File: config.mk
export PLATFORM = ihp-sg13g2
export DESIGN_NAME = mul_div_unit
export DESIGN_NICKNAME = d
export VERILOG_FILES = /design/src/rtl/mul_div_unit.sv
export SDC_FILE = /design/constraint.sdc
export NUM_CORES = 1
export LEC_CHECK = 0
export ABC_AREA = 1
export BUFFER_PORTS_ARGS = -buffer_cell sg13g2_buf_1
export CAP_MARGIN = 30
export CORE_ASPECT_RATIO = 1.4
export CORE_UTILIZATION = 30
export DETAILED_ROUTE_END_ITERATION = 6
export GPL_ROUTABILITY_DRIVEN = 0
export PLACE_DENSITY = 0.44
export SYNTH_ARGS = -nofsm -noshare
export SYNTH_HDL_FRONTEND = slang
export SYNTH_SLANG_ARGS = --single-unit
File: constraint.sdc
create_clock -name clk -period 4 [get_ports clk]
set_clock_uncertainty 0.1 [all_clocks]
set_input_delay 0.2 -clock clk [delete_from_list [all_inputs] [get_ports clk]]
set_output_delay 0.2 -clock clk [all_outputs]
set_load 0.005 [all_outputs]
File: src/rtl/mul_div_unit.sv
// Iterative MIPS multiply/divide unit with architectural HI/LO and MTHI/MTLO.
// Define MUL_DIV_FAST_MUL_EN to compute MULT/MULTU in one cycle with a combinational multiplier.
module mul_div_unit #(
  parameter int WIDTH = 32,
  localparam int CNT_W = $clog2(WIDTH) + 1
) (
  input  logic             clk,
  input  logic             rst,
  input  logic             start,
  input  logic [1:0]       op,
  input  logic [WIDTH-1:0] a,
  input  logic [WIDTH-1:0] b,
  input  logic             cancel,
  input  logic             mthi,
  input  logic             mtlo,
  input  logic [WIDTH-1:0] wdata,
  output logic             busy,
  output logic             done,
  output logic [WIDTH-1:0] hi,
  output logic [WIDTH-1:0] lo
);

  localparam logic [1:0] S_IDLE = 2'd0;
  localparam logic [1:0] S_CALC = 2'd1;
  localparam logic [1:0] S_FIX  = 2'd2;

  logic [1:0]       state;
  logic [CNT_W-1:0] cnt;
  logic             div_q, neg_q, neg_r, bzero;
  logic [WIDTH-1:0] acc_hi, acc_lo, opb;

  // op[0] set means unsigned; signed ops run on magnitudes and fix up in FIX
  logic             a_neg, b_neg;
  logic [WIDTH-1:0] a_mag, b_mag;
  assign a_neg = ~op[0] & a[WIDTH-1];
  assign b_neg = ~op[0] & b[WIDTH-1];
  assign a_mag = a_neg ? -a : a;
  assign b_mag = b_neg ? -b : b;

  // Multiply: acc_lo holds the multiplier and shifts right as product bits enter from acc_hi
  logic [WIDTH:0] mul_sum;
  assign mul_sum = {1'b0, acc_hi} + (acc_lo[0] ? {1'b0, opb} : {(WIDTH+1){1'b0}});

  // Divide: acc_hi is the partial remainder, acc_lo shifts dividend out and quotient in
  logic [WIDTH:0]   shifted;
  logic             div_ge;
  logic [WIDTH-1:0] div_diff;
  assign shifted  = {acc_hi, acc_lo[WIDTH-1]};
  assign div_ge   = shifted >= {1'b0, opb};
  assign div_diff = shifted[WIDTH-1:0] - opb;

  logic [2*WIDTH-1:0] prod_mag, prod_res;
`ifdef MUL_DIV_FAST_MUL_EN
  assign prod_mag = {{WIDTH{1'b0}}, acc_lo} * {{WIDTH{1'b0}}, opb};
`else
  assign prod_mag = {acc_hi, acc_lo};
`endif
  assign prod_res = neg_q ? -prod_mag : prod_mag;

  // Divide by zero yields all-ones quotient; remainder path already reconstructs a
  logic [WIDTH-1:0] quo_res, rem_res;
  assign quo_res = bzero ? {WIDTH{1'b1}} : (neg_q ? -acc_lo : acc_lo);
  assign rem_res = neg_r ? -acc_hi : acc_hi;

  assign busy = (state != S_IDLE);

  always_ff @(posedge clk or posedge rst) begin
    if (rst) begin
      state  <= S_IDLE;
      cnt    <= '0;
      div_q  <= 1'b0;
      neg_q  <= 1'b0;
      neg_r  <= 1'b0;
      bzero  <= 1'b0;
      acc_hi <= '0;
      acc_lo <= '0;
      opb    <= '0;
      done   <= 1'b0;
      hi     <= '0;
      lo     <= '0;
    end else begin
      done <= 1'b0;
      case (state)
        S_IDLE: begin
          if (mthi) hi <= wdata;
          if (mtlo) lo <= wdata;
          if (start) begin
            div_q  <= op[1];
            neg_q  <= a_neg ^ b_neg;
            neg_r  <= a_neg;
            bzero  <= (b == '0);
            acc_hi <= '0;
            acc_lo <= a_mag;
            opb    <= b_mag;
            cnt    <= '0;
`ifdef MUL_DIV_FAST_MUL_EN
            state  <= op[1] ? S_CALC : S_FIX;
`else
            state  <= S_CALC;
`endif
          end
        end
        S_CALC: begin
          if (cancel) begin
            state <= S_IDLE;
          end else begin
            cnt <= cnt + 1'b1;
            if (div_q) begin
              acc_hi <= div_ge ? div_diff : shifted[WIDTH-1:0];
              acc_lo <= {acc_lo[WIDTH-2:0], div_ge};
            end else begin
              acc_hi <= mul_sum[WIDTH:1];
              acc_lo <= {mul_sum[0], acc_lo[WIDTH-1:1]};
            end
            if (cnt == CNT_W'(WIDTH - 1)) state <= S_FIX;
          end
        end
        S_FIX: begin
          state <= S_IDLE;
          if (!cancel) begin
            done <= 1'b1;
            if (div_q) {hi, lo} <= {rem_res, quo_res};
            else       {hi, lo} <= prod_res;
          end
        end
        default: state <= S_IDLE;
      endcase
    end
  end

endmodule

==> results.md, run 1 <==
- Outcome: complete, but fails checks
- Violated checks: max-fanout violations
- Filler cells: about 5700
- Slowest CP cell: dfrbpq_2
- DRT Pass-1 Iters: 5
- Number of global-route vias before repair: about 15000
- Post-Synthesis Cells: around 2100
- Worst Setup Path Type: flip-flop to flip-flop
- # rows: 90
- CTS root buf: buf_16
- Post-synth top area cell: dfrbpq_1
- TNS Setup: 0 ns
- WP data arrival: roughly 3.8 ns
- Clk Latency, worst-skew pair: ~0.3 ns
- Layout cell share with drive strength beyond 1: 0.05361
- Post-DR wirelength/cell: between 20 and 30 um
- Final WL: 72190 um
- Worst-margin pin slew: ~0.42 ns
- FMAX: approximately 270 MHz
- GRT overflow: 0
- Port Buf Inserts: 169
- Synthesized cell area: approximately 0.025 sq mm
- Drc violations: 0
- Largest net degree at the start of global routing: 17
- Wire length of the first global-routing pass: about 110000 um
- Metal2 wire length: about 37000 um
- Final number of setup-violating endpoints: 0
- Top cell type's share of synthesized area: 0.3360
- Num CTS Buffers: 49
- Yosys reg bits: approximately 170
- Critical path peak fanout: 4
- Nets: roughly 2500
- Number of well taps: 0
- Initial drt markers: 888
- Pleak: approximately 3500 nW
- Final max-slew violation count: 0
- Simple-Gate Fraction of Synth Area: 0.2704
- Num Clock Sinks: 173
- Hold Fails Final Rpt: 0
- # diodes: 0
- Power Total: approximately 9 mW
- Compound-Gate Fraction of Synth Area: 0.2177
- Starting density of the core: 0.3029
- FF+latch area: 0.008486 sq mm
- Crit path time final: around 3.7 ns
- Die width: 280.1 um
- Vias per inst: around 6
- Worst path top cell family by delay: simple AND/OR/NAND/NOR gates
- Metal4 WL: 2428 um
- Post-DP HPWL: 60190 um
- Worst Hold Class: input port to flip-flop
- H-tree depth: 5
- Chip Height: about 380 um
- Max-Cap Viols: 0
- Multi-input logic area: 0.01387 sq mm
- Worst vdd ir: between 10 and 15 mV
- Worst slew margin: 0.8313
- Final Cycle Share: 0.9374
- Reg clk slew, reported paths: roughly 0.02 ns
- DR vias: 14770
- Total track usage: 0.08828
- Top routing layer used: Metal4
- Avg Inst Size Synth: 11.94 sq um
- Largest family of logic cells by synthesized area: simple AND/OR/NAND/NOR gates
- Initial antenna violation count: 0
- Mux cell area share after synthesis: 0
- Area grow syn2layout: 17.01%
- Pwr/cell area: slightly above 300 mW/mm^2
- Max-fanout violation count: 1
- Yosys warns: 1
- Die area: about 0.11 sq mm
- Yosys cell types: 32
- Crit end category: flip-flop
- CP required: ~4 ns
- Critical path buffer and inverter count: 13
- Critical path startpoint category: flip-flop
- # IOs: 170
- CTS tree: done
- Mapped Nets: 2217
- Clock Tree Buf Depth: 3
- Register area share after synthesis: 0.3360
- Post-synthesis xor/xnor area fraction: 0.05986
- Largest cells by area after synthesis: dfrbpq_1 34%, a21oi_1 9.9%, nand2_1 9.1%
- Most used cell, CP: nor2_2
- Worst path max stage delay: between 0.2 and 0.25 ns
- Floorplan core area: around 0.083 sq mm
- Remaining antenna violation count: 0
- Metal3 wire length: 33090 um
registers in the layout, summed over array words and instances, names as in the netlist:
register / count
done: 1
div_q: 1
neg_r: 1
lo: 32
opb: 32
hi: 32
acc_lo: 32
neg_q: 1
bzero: 1
acc_hi: 32
cnt: 6
state: 2
synthesized netlist by cell type:
library cell / n
a21o_1: 6
and3_1: 2
buf_1: 134
inv_4: 3
xnor2_1: 75
nand3b_1: 20
and2_1: 1
nor4_2: 1
inv_1: 241
buf_2: 13
nand2b_1: 50
dfrbpq_1: 173
inv_2: 16
nand2_1: 316
nor4_1: 5
nor2_1: 207
xor2_1: 29
nand2_2: 5
nor2_2: 14
a221oi_1: 1
buf_8: 14
nor3_2: 8
buf_4: 3
a22oi_1: 107
nand2b_2: 1
a21oi_1: 274
nor3_1: 51
nand4_1: 12
nor2b_1: 34
nand3_1: 105
o21ai_1: 190
a21oi_2: 2
path summary, 6_finish.rpt:
| kind | startpoint | end | slack (ns) | cells after the start |
|---|---|---|---|---|
| worst max register to register | acc_lo[0]$_DFFE_PP0P_ | hi[29]$_DFFE_PP0P_ | 0.25 | 39 |
| max in group asynchronous | rst | opb[2]$_DFFE_PP0P_ | 2.47 | 6 |
| worst max-delay path | acc_lo[0]$_DFFE_PP0P_ | hi[29]$_DFFE_PP0P_ | 0.25 | 39 |
| min in group asynchronous | rst | neg_q$_DFFE_PP0P_ | 0.40 | 2 |
| worst min register to register | cnt[3]$_DFFE_PP0P_ | cnt[3]$_DFFE_PP0P_ | 0.18 | 2 |
| worst min-delay path | b[11] | opb[11]$_DFFE_PP0P_ | 0.02 | 3 |
tightest hold or removal path: cells and delay by family:
family	cells	cell delay (ns)
xor gates and xnor gates	1	0.08
buffers and inverters	1	0.07
AOI/OAI and AO/OA	1	0.05
logic make-up (layout without fill, tap and decap cells):
logic type | count (synthesis) | in the layout
compound gates | 580 | 580
xor+xnor | 104 | 104
buf+inv | 424 | 736
flops | 173 | 173
simple gates | 832 | 832
area by class of cell:
type	instances	area share
inverters	260	0.04949
repair buffers	414	0.1153
multi-input cells	1516	0.4700
clock buffers	49	0.07531
clock inverters	13	0.002397
flip-flops and latches	173	0.2875
layout by cell type (no fill, tap or decap), types with 12 or more instances in the layout:
cell,instances
buf_1,368
nand2_1,314
a21oi_1,272
inv_1,254
nor2_1,203
o21ai_1,190
dfrbpq_1,167
a22oi_1,107
nand3_1,105
xnor2_1,75
nand2b_1,50
nor3_1,49
buf_16,49
nor2b_1,34
dlygate4sd3_1,31
xor2_1,29
nand3b_1,20
nor2_2,18
inv_2,16
nand4_1,12
report_power, final:
part	internal, mW	total (mW)	switching (mW)
Clock	1.78	2.52	0.734
Combinational	1.21	3.29	2.08
Sequential	2.94	3.28	0.348
metal layers:
layer	vias up	track usage
Metal1	7684	-
Metal2	6800	0.2109
Metal3	290	0.1454
Metal4	0	0.002271
Metal5	-	0
stage by stage:
stage / area [sq um] / util / worst slack, ns / hold slack (ns) / instances
floorplan: 25220 / - / 0.5522 / 0.1618 / 2113
global placement: 26400 / 0.3170 / 0.1288 / 0.1726 / 2301
detailed placement: 26400 / 0.3170 / 0.09160 / 0.1828 / 2301
CTS: 29130 / 0.3498 / 0.08166 / 0.0007515 / 2390
global route: 29510 / 0.3544 / -0.03354 / 0.000002331 / 2425
finish: 29510 / 0.3544 / 0.2504 / 0.02203 / 2425
repair_timing:
item,CTS,global route
setup endpoints to repair,0,46
hold endpoints to repair,41,4
gates resized for setup,0,20
hold buffers,27,4
setup buffers,0,32
No activity file was read; power rests on OpenSTA's default activity.
==> run 2: changes to the inputs <==
--- a/config.mk
+++ b/config.mk
@@ -10,9 +10,10 @@
 export CAP_MARGIN = 30
 export CORE_ASPECT_RATIO = 1.4
 export CORE_UTILIZATION = 30
+export CTS_CLUSTER_SIZE = 6
 export DETAILED_ROUTE_END_ITERATION = 6
 export GPL_ROUTABILITY_DRIVEN = 0
-export PLACE_DENSITY = 0.44
+export PLACE_DENSITY = 0.52
 export SYNTH_ARGS = -nofsm -noshare
 export SYNTH_HDL_FRONTEND = slang
 export SYNTH_SLANG_ARGS = --single-unit
==> results.md, run 2 (same netlist as run 1, synthesis figures left out) <==
- Largest net degree at the start of global routing: 17 (unchanged)
- DR vias: 15040 (+1.8%)
- Clock power share: 0.273 (-0.004)
- Violated checks: max-fanout violations
- Clock Tree Buf Depth: 3 (unchanged)
- Slowest CP cell: dfrbpq_2
- Worst Hold Class: input port to flip-flop
- P_int: 5.988 mW (+1.1%)
- Multi-input logic area: 0.01383 sq mm (-0.31%)
- GRT overflow: 0 (unchanged)
- CTS tree: done
- Initial antenna violation count: 0 (unchanged)
- CP endpoint: hi[23]$_DFFE_PP0P_
- Layout cell share with drive strength beyond 1: 0.04940 (-0.004205)
- Comb pwr share: 0.367 (+0.005)
- P_sw: 3.148 mW (-0.56%)
- Chip Height: 378.1 um (unchanged)
- Number of global-route vias before repair: 14510 (-0.79%)
- Reg clk slew, reported paths: 0.02 ns (about the same)
- Non-Filler Instances: 2429 (+0.16%)
- Final Cycle Share: 0.9317 (-0.005724)
- Max-Cap Viols: 0 (unchanged)
- # diodes: 0 (unchanged)
- Nets: 2522 (+0.16%)
- CP required: 4.07 ns (about the same)
- Initial drt markers: 919 (+3.5%)
- Die area: 0.1059 sq mm (unchanged)
- Most used cell, CP: nor2_2
- Die width: 280.1 um (unchanged)
- Num CTS Buffers: 49 (unchanged)
- Power Total: 9.139 mW (+0.49%)
- Worst setup slack after layout: 0.2733 ns (+0.02290 ns)
- Hold Fails Final Rpt: 0 (unchanged)
- H-tree depth: 5 (unchanged)
- Worst path max stage delay: 0.21 ns (about the same)
- Critical path startpoint category: flip-flop
- # IOs: 170 (unchanged)
- Post-DP HPWL: 59570 um (-1.0%)
- Number of well taps: 0 (unchanged)
- FF+latch area: 0.008477 sq mm (-0.11%)
- Final WL: 71100 um (-1.5%)
- Worst-margin pin slew: 0.3982 ns (-0.02491 ns)
- Pleak: 3470 nW (+0.13%)
- Floorplan core area: 0.08328 sq mm (unchanged)
- WP data arrival: 3.80 ns (about the same)
- # rows: 90 (unchanged)
- Final number of setup-violating endpoints: 0 (unchanged)
- TNS Setup: 0 ns (unchanged)
- Drc violations: 0 (unchanged)
- Worst r2r dst: hi[23]$_DFFE_PP0P_
- Crit end category: flip-flop
- R2r setup slk: 0.27 ns (+0.02 ns)
- Switching Fraction: 0.3444 (-0.003637)
- Placed cells: 2323 (+0.96%)
- DRT Pass-1 Iters: 5 (unchanged)
- Critical path peak fanout: 6 (+2)
- Crit path time final: 3.727 ns (-0.02290 ns)
- Post-DR wirelength/cell: 29.27 um (-1.7%)
- Max-fanout violation count: 1 (unchanged)
- Worst r2r src: acc_lo[0]$_DFFE_PP0P_
- Worst R2R Path Depth: 42 (+7.7%)
- Wire length of the first global-routing pass: 105200 um (-1.0%)
- Worst Setup Path Type: flip-flop to flip-flop
- Total track usage: 0.08670 (-0.001579)
- Port Buf Inserts: 169 (unchanged)
- Final max-slew violation count: 0 (unchanged)
- Area grow syn2layout: 17.28%
- Filler cells: 5641 (-1.1%)
- CP startpoint: acc_lo[0]$_DFFE_PP0P_
- Unrepaired setup endpoints after global routing: true
- Worst vdd ir: 6.694 mV (-49%)
- Num Clock Sinks: 173 (unchanged)
- Pwr/cell area: 308.9 mW/mm^2 (+0.26%)
- Vias per inst: 6.191 (+1.6%)
- HP Start: b[26]
- Outcome: complete, but fails checks
- Worst slew margin: 0.8412 (+0.009935)
- Commonest cells after routing, fill and taps aside: 368 x buf_1, 315 x nand2_1, 274 x a21oi_1, 254 x inv_1, 207 x nor2_1
- Remaining antenna violation count: 0 (unchanged)
- CTS root buf: buf_16
- Sequential Power Share: 0.359 (-0.002)
- FMAX: 268.3 MHz (+0.61%)
- Clk Latency, worst-skew pair: 0.30 ns (about the same)
- Most common cell after layout, fill and taps aside: buf_1
- Pre-CTS WS: 0.1645 ns (+0.07286 ns)
- Starting density of the core: 0.3029 (unchanged)
## run 2: cell type report
class	instances	area share
clock buffer	49	0.07513
clock inverter	13	0.002392
inverter	260	0.04937
multi-input combinational	1516	0.4674
sequential	173	0.2866
timing repair buffer	418	0.1191
## run 2: worst min-delay path by stage
stage                                to  slack, ns  depth (start not counted)
finish              opb[26]$_DFFE_PP0P_       0.04                          3
global route         lo[20]$_DFFE_PP0P_      0.004                          3
CTS                  hi[10]$_DFFE_PP0P_     0.0001                          3
detailed placement   cnt[3]$_DFFE_PP0P_       0.18                          2
global placement     cnt[3]$_DFFE_PP0P_       0.17                          2
floorplan            cnt[3]$_DFFE_PP0P_       0.16                          2
## run 2: what timing repair did
action                                 CTS  global route
resized for setup                        0             5
endpoints found under the hold margin   35             1
setup endpoints to repair                0            21
hold buffers                            30             1
setup buffers                            0            13
## run 2: power groups by stage
stage	sequential (mW)	combinational, mW	clock, mW
2_1_floorplan	3.07	2.48	0
3_3_place_gp	3.30	3.25	0
3_5_place_dp	3.30	3.28	0
4_1_cts	3.29	3.31	2.50
5_1_grt	3.34	3.75	2.58
6_report	3.29	3.36	2.50
## run 2: through the flow
stage,area [sq um],hold WS [ns],utilization
after global placement,26650,0.1737,0.3200
after CTS,29440,0.0001034,0.3535
after floorplan,25220,0.1618,-
after detailed placement,26650,0.1828,0.3200
after global routing,29580,0.004059,0.3552
final,29580,0.04206,0.3552
## run 2: metal layers
layer | track usage | routed length [um]
Metal3 | 0.1301 | 30200
Metal2 | 0.2220 | 37860
Metal4 | 0.003028 | 3043
Metal5 | 0 | 0
## run 2: worst max-delay path: cells and delay by family, from the launching register on
kind	cells	cell delay, ns
buf+inv	13	0.65
flops	1	0.21
simple gates	26	2.36
compound gates	3	0.26
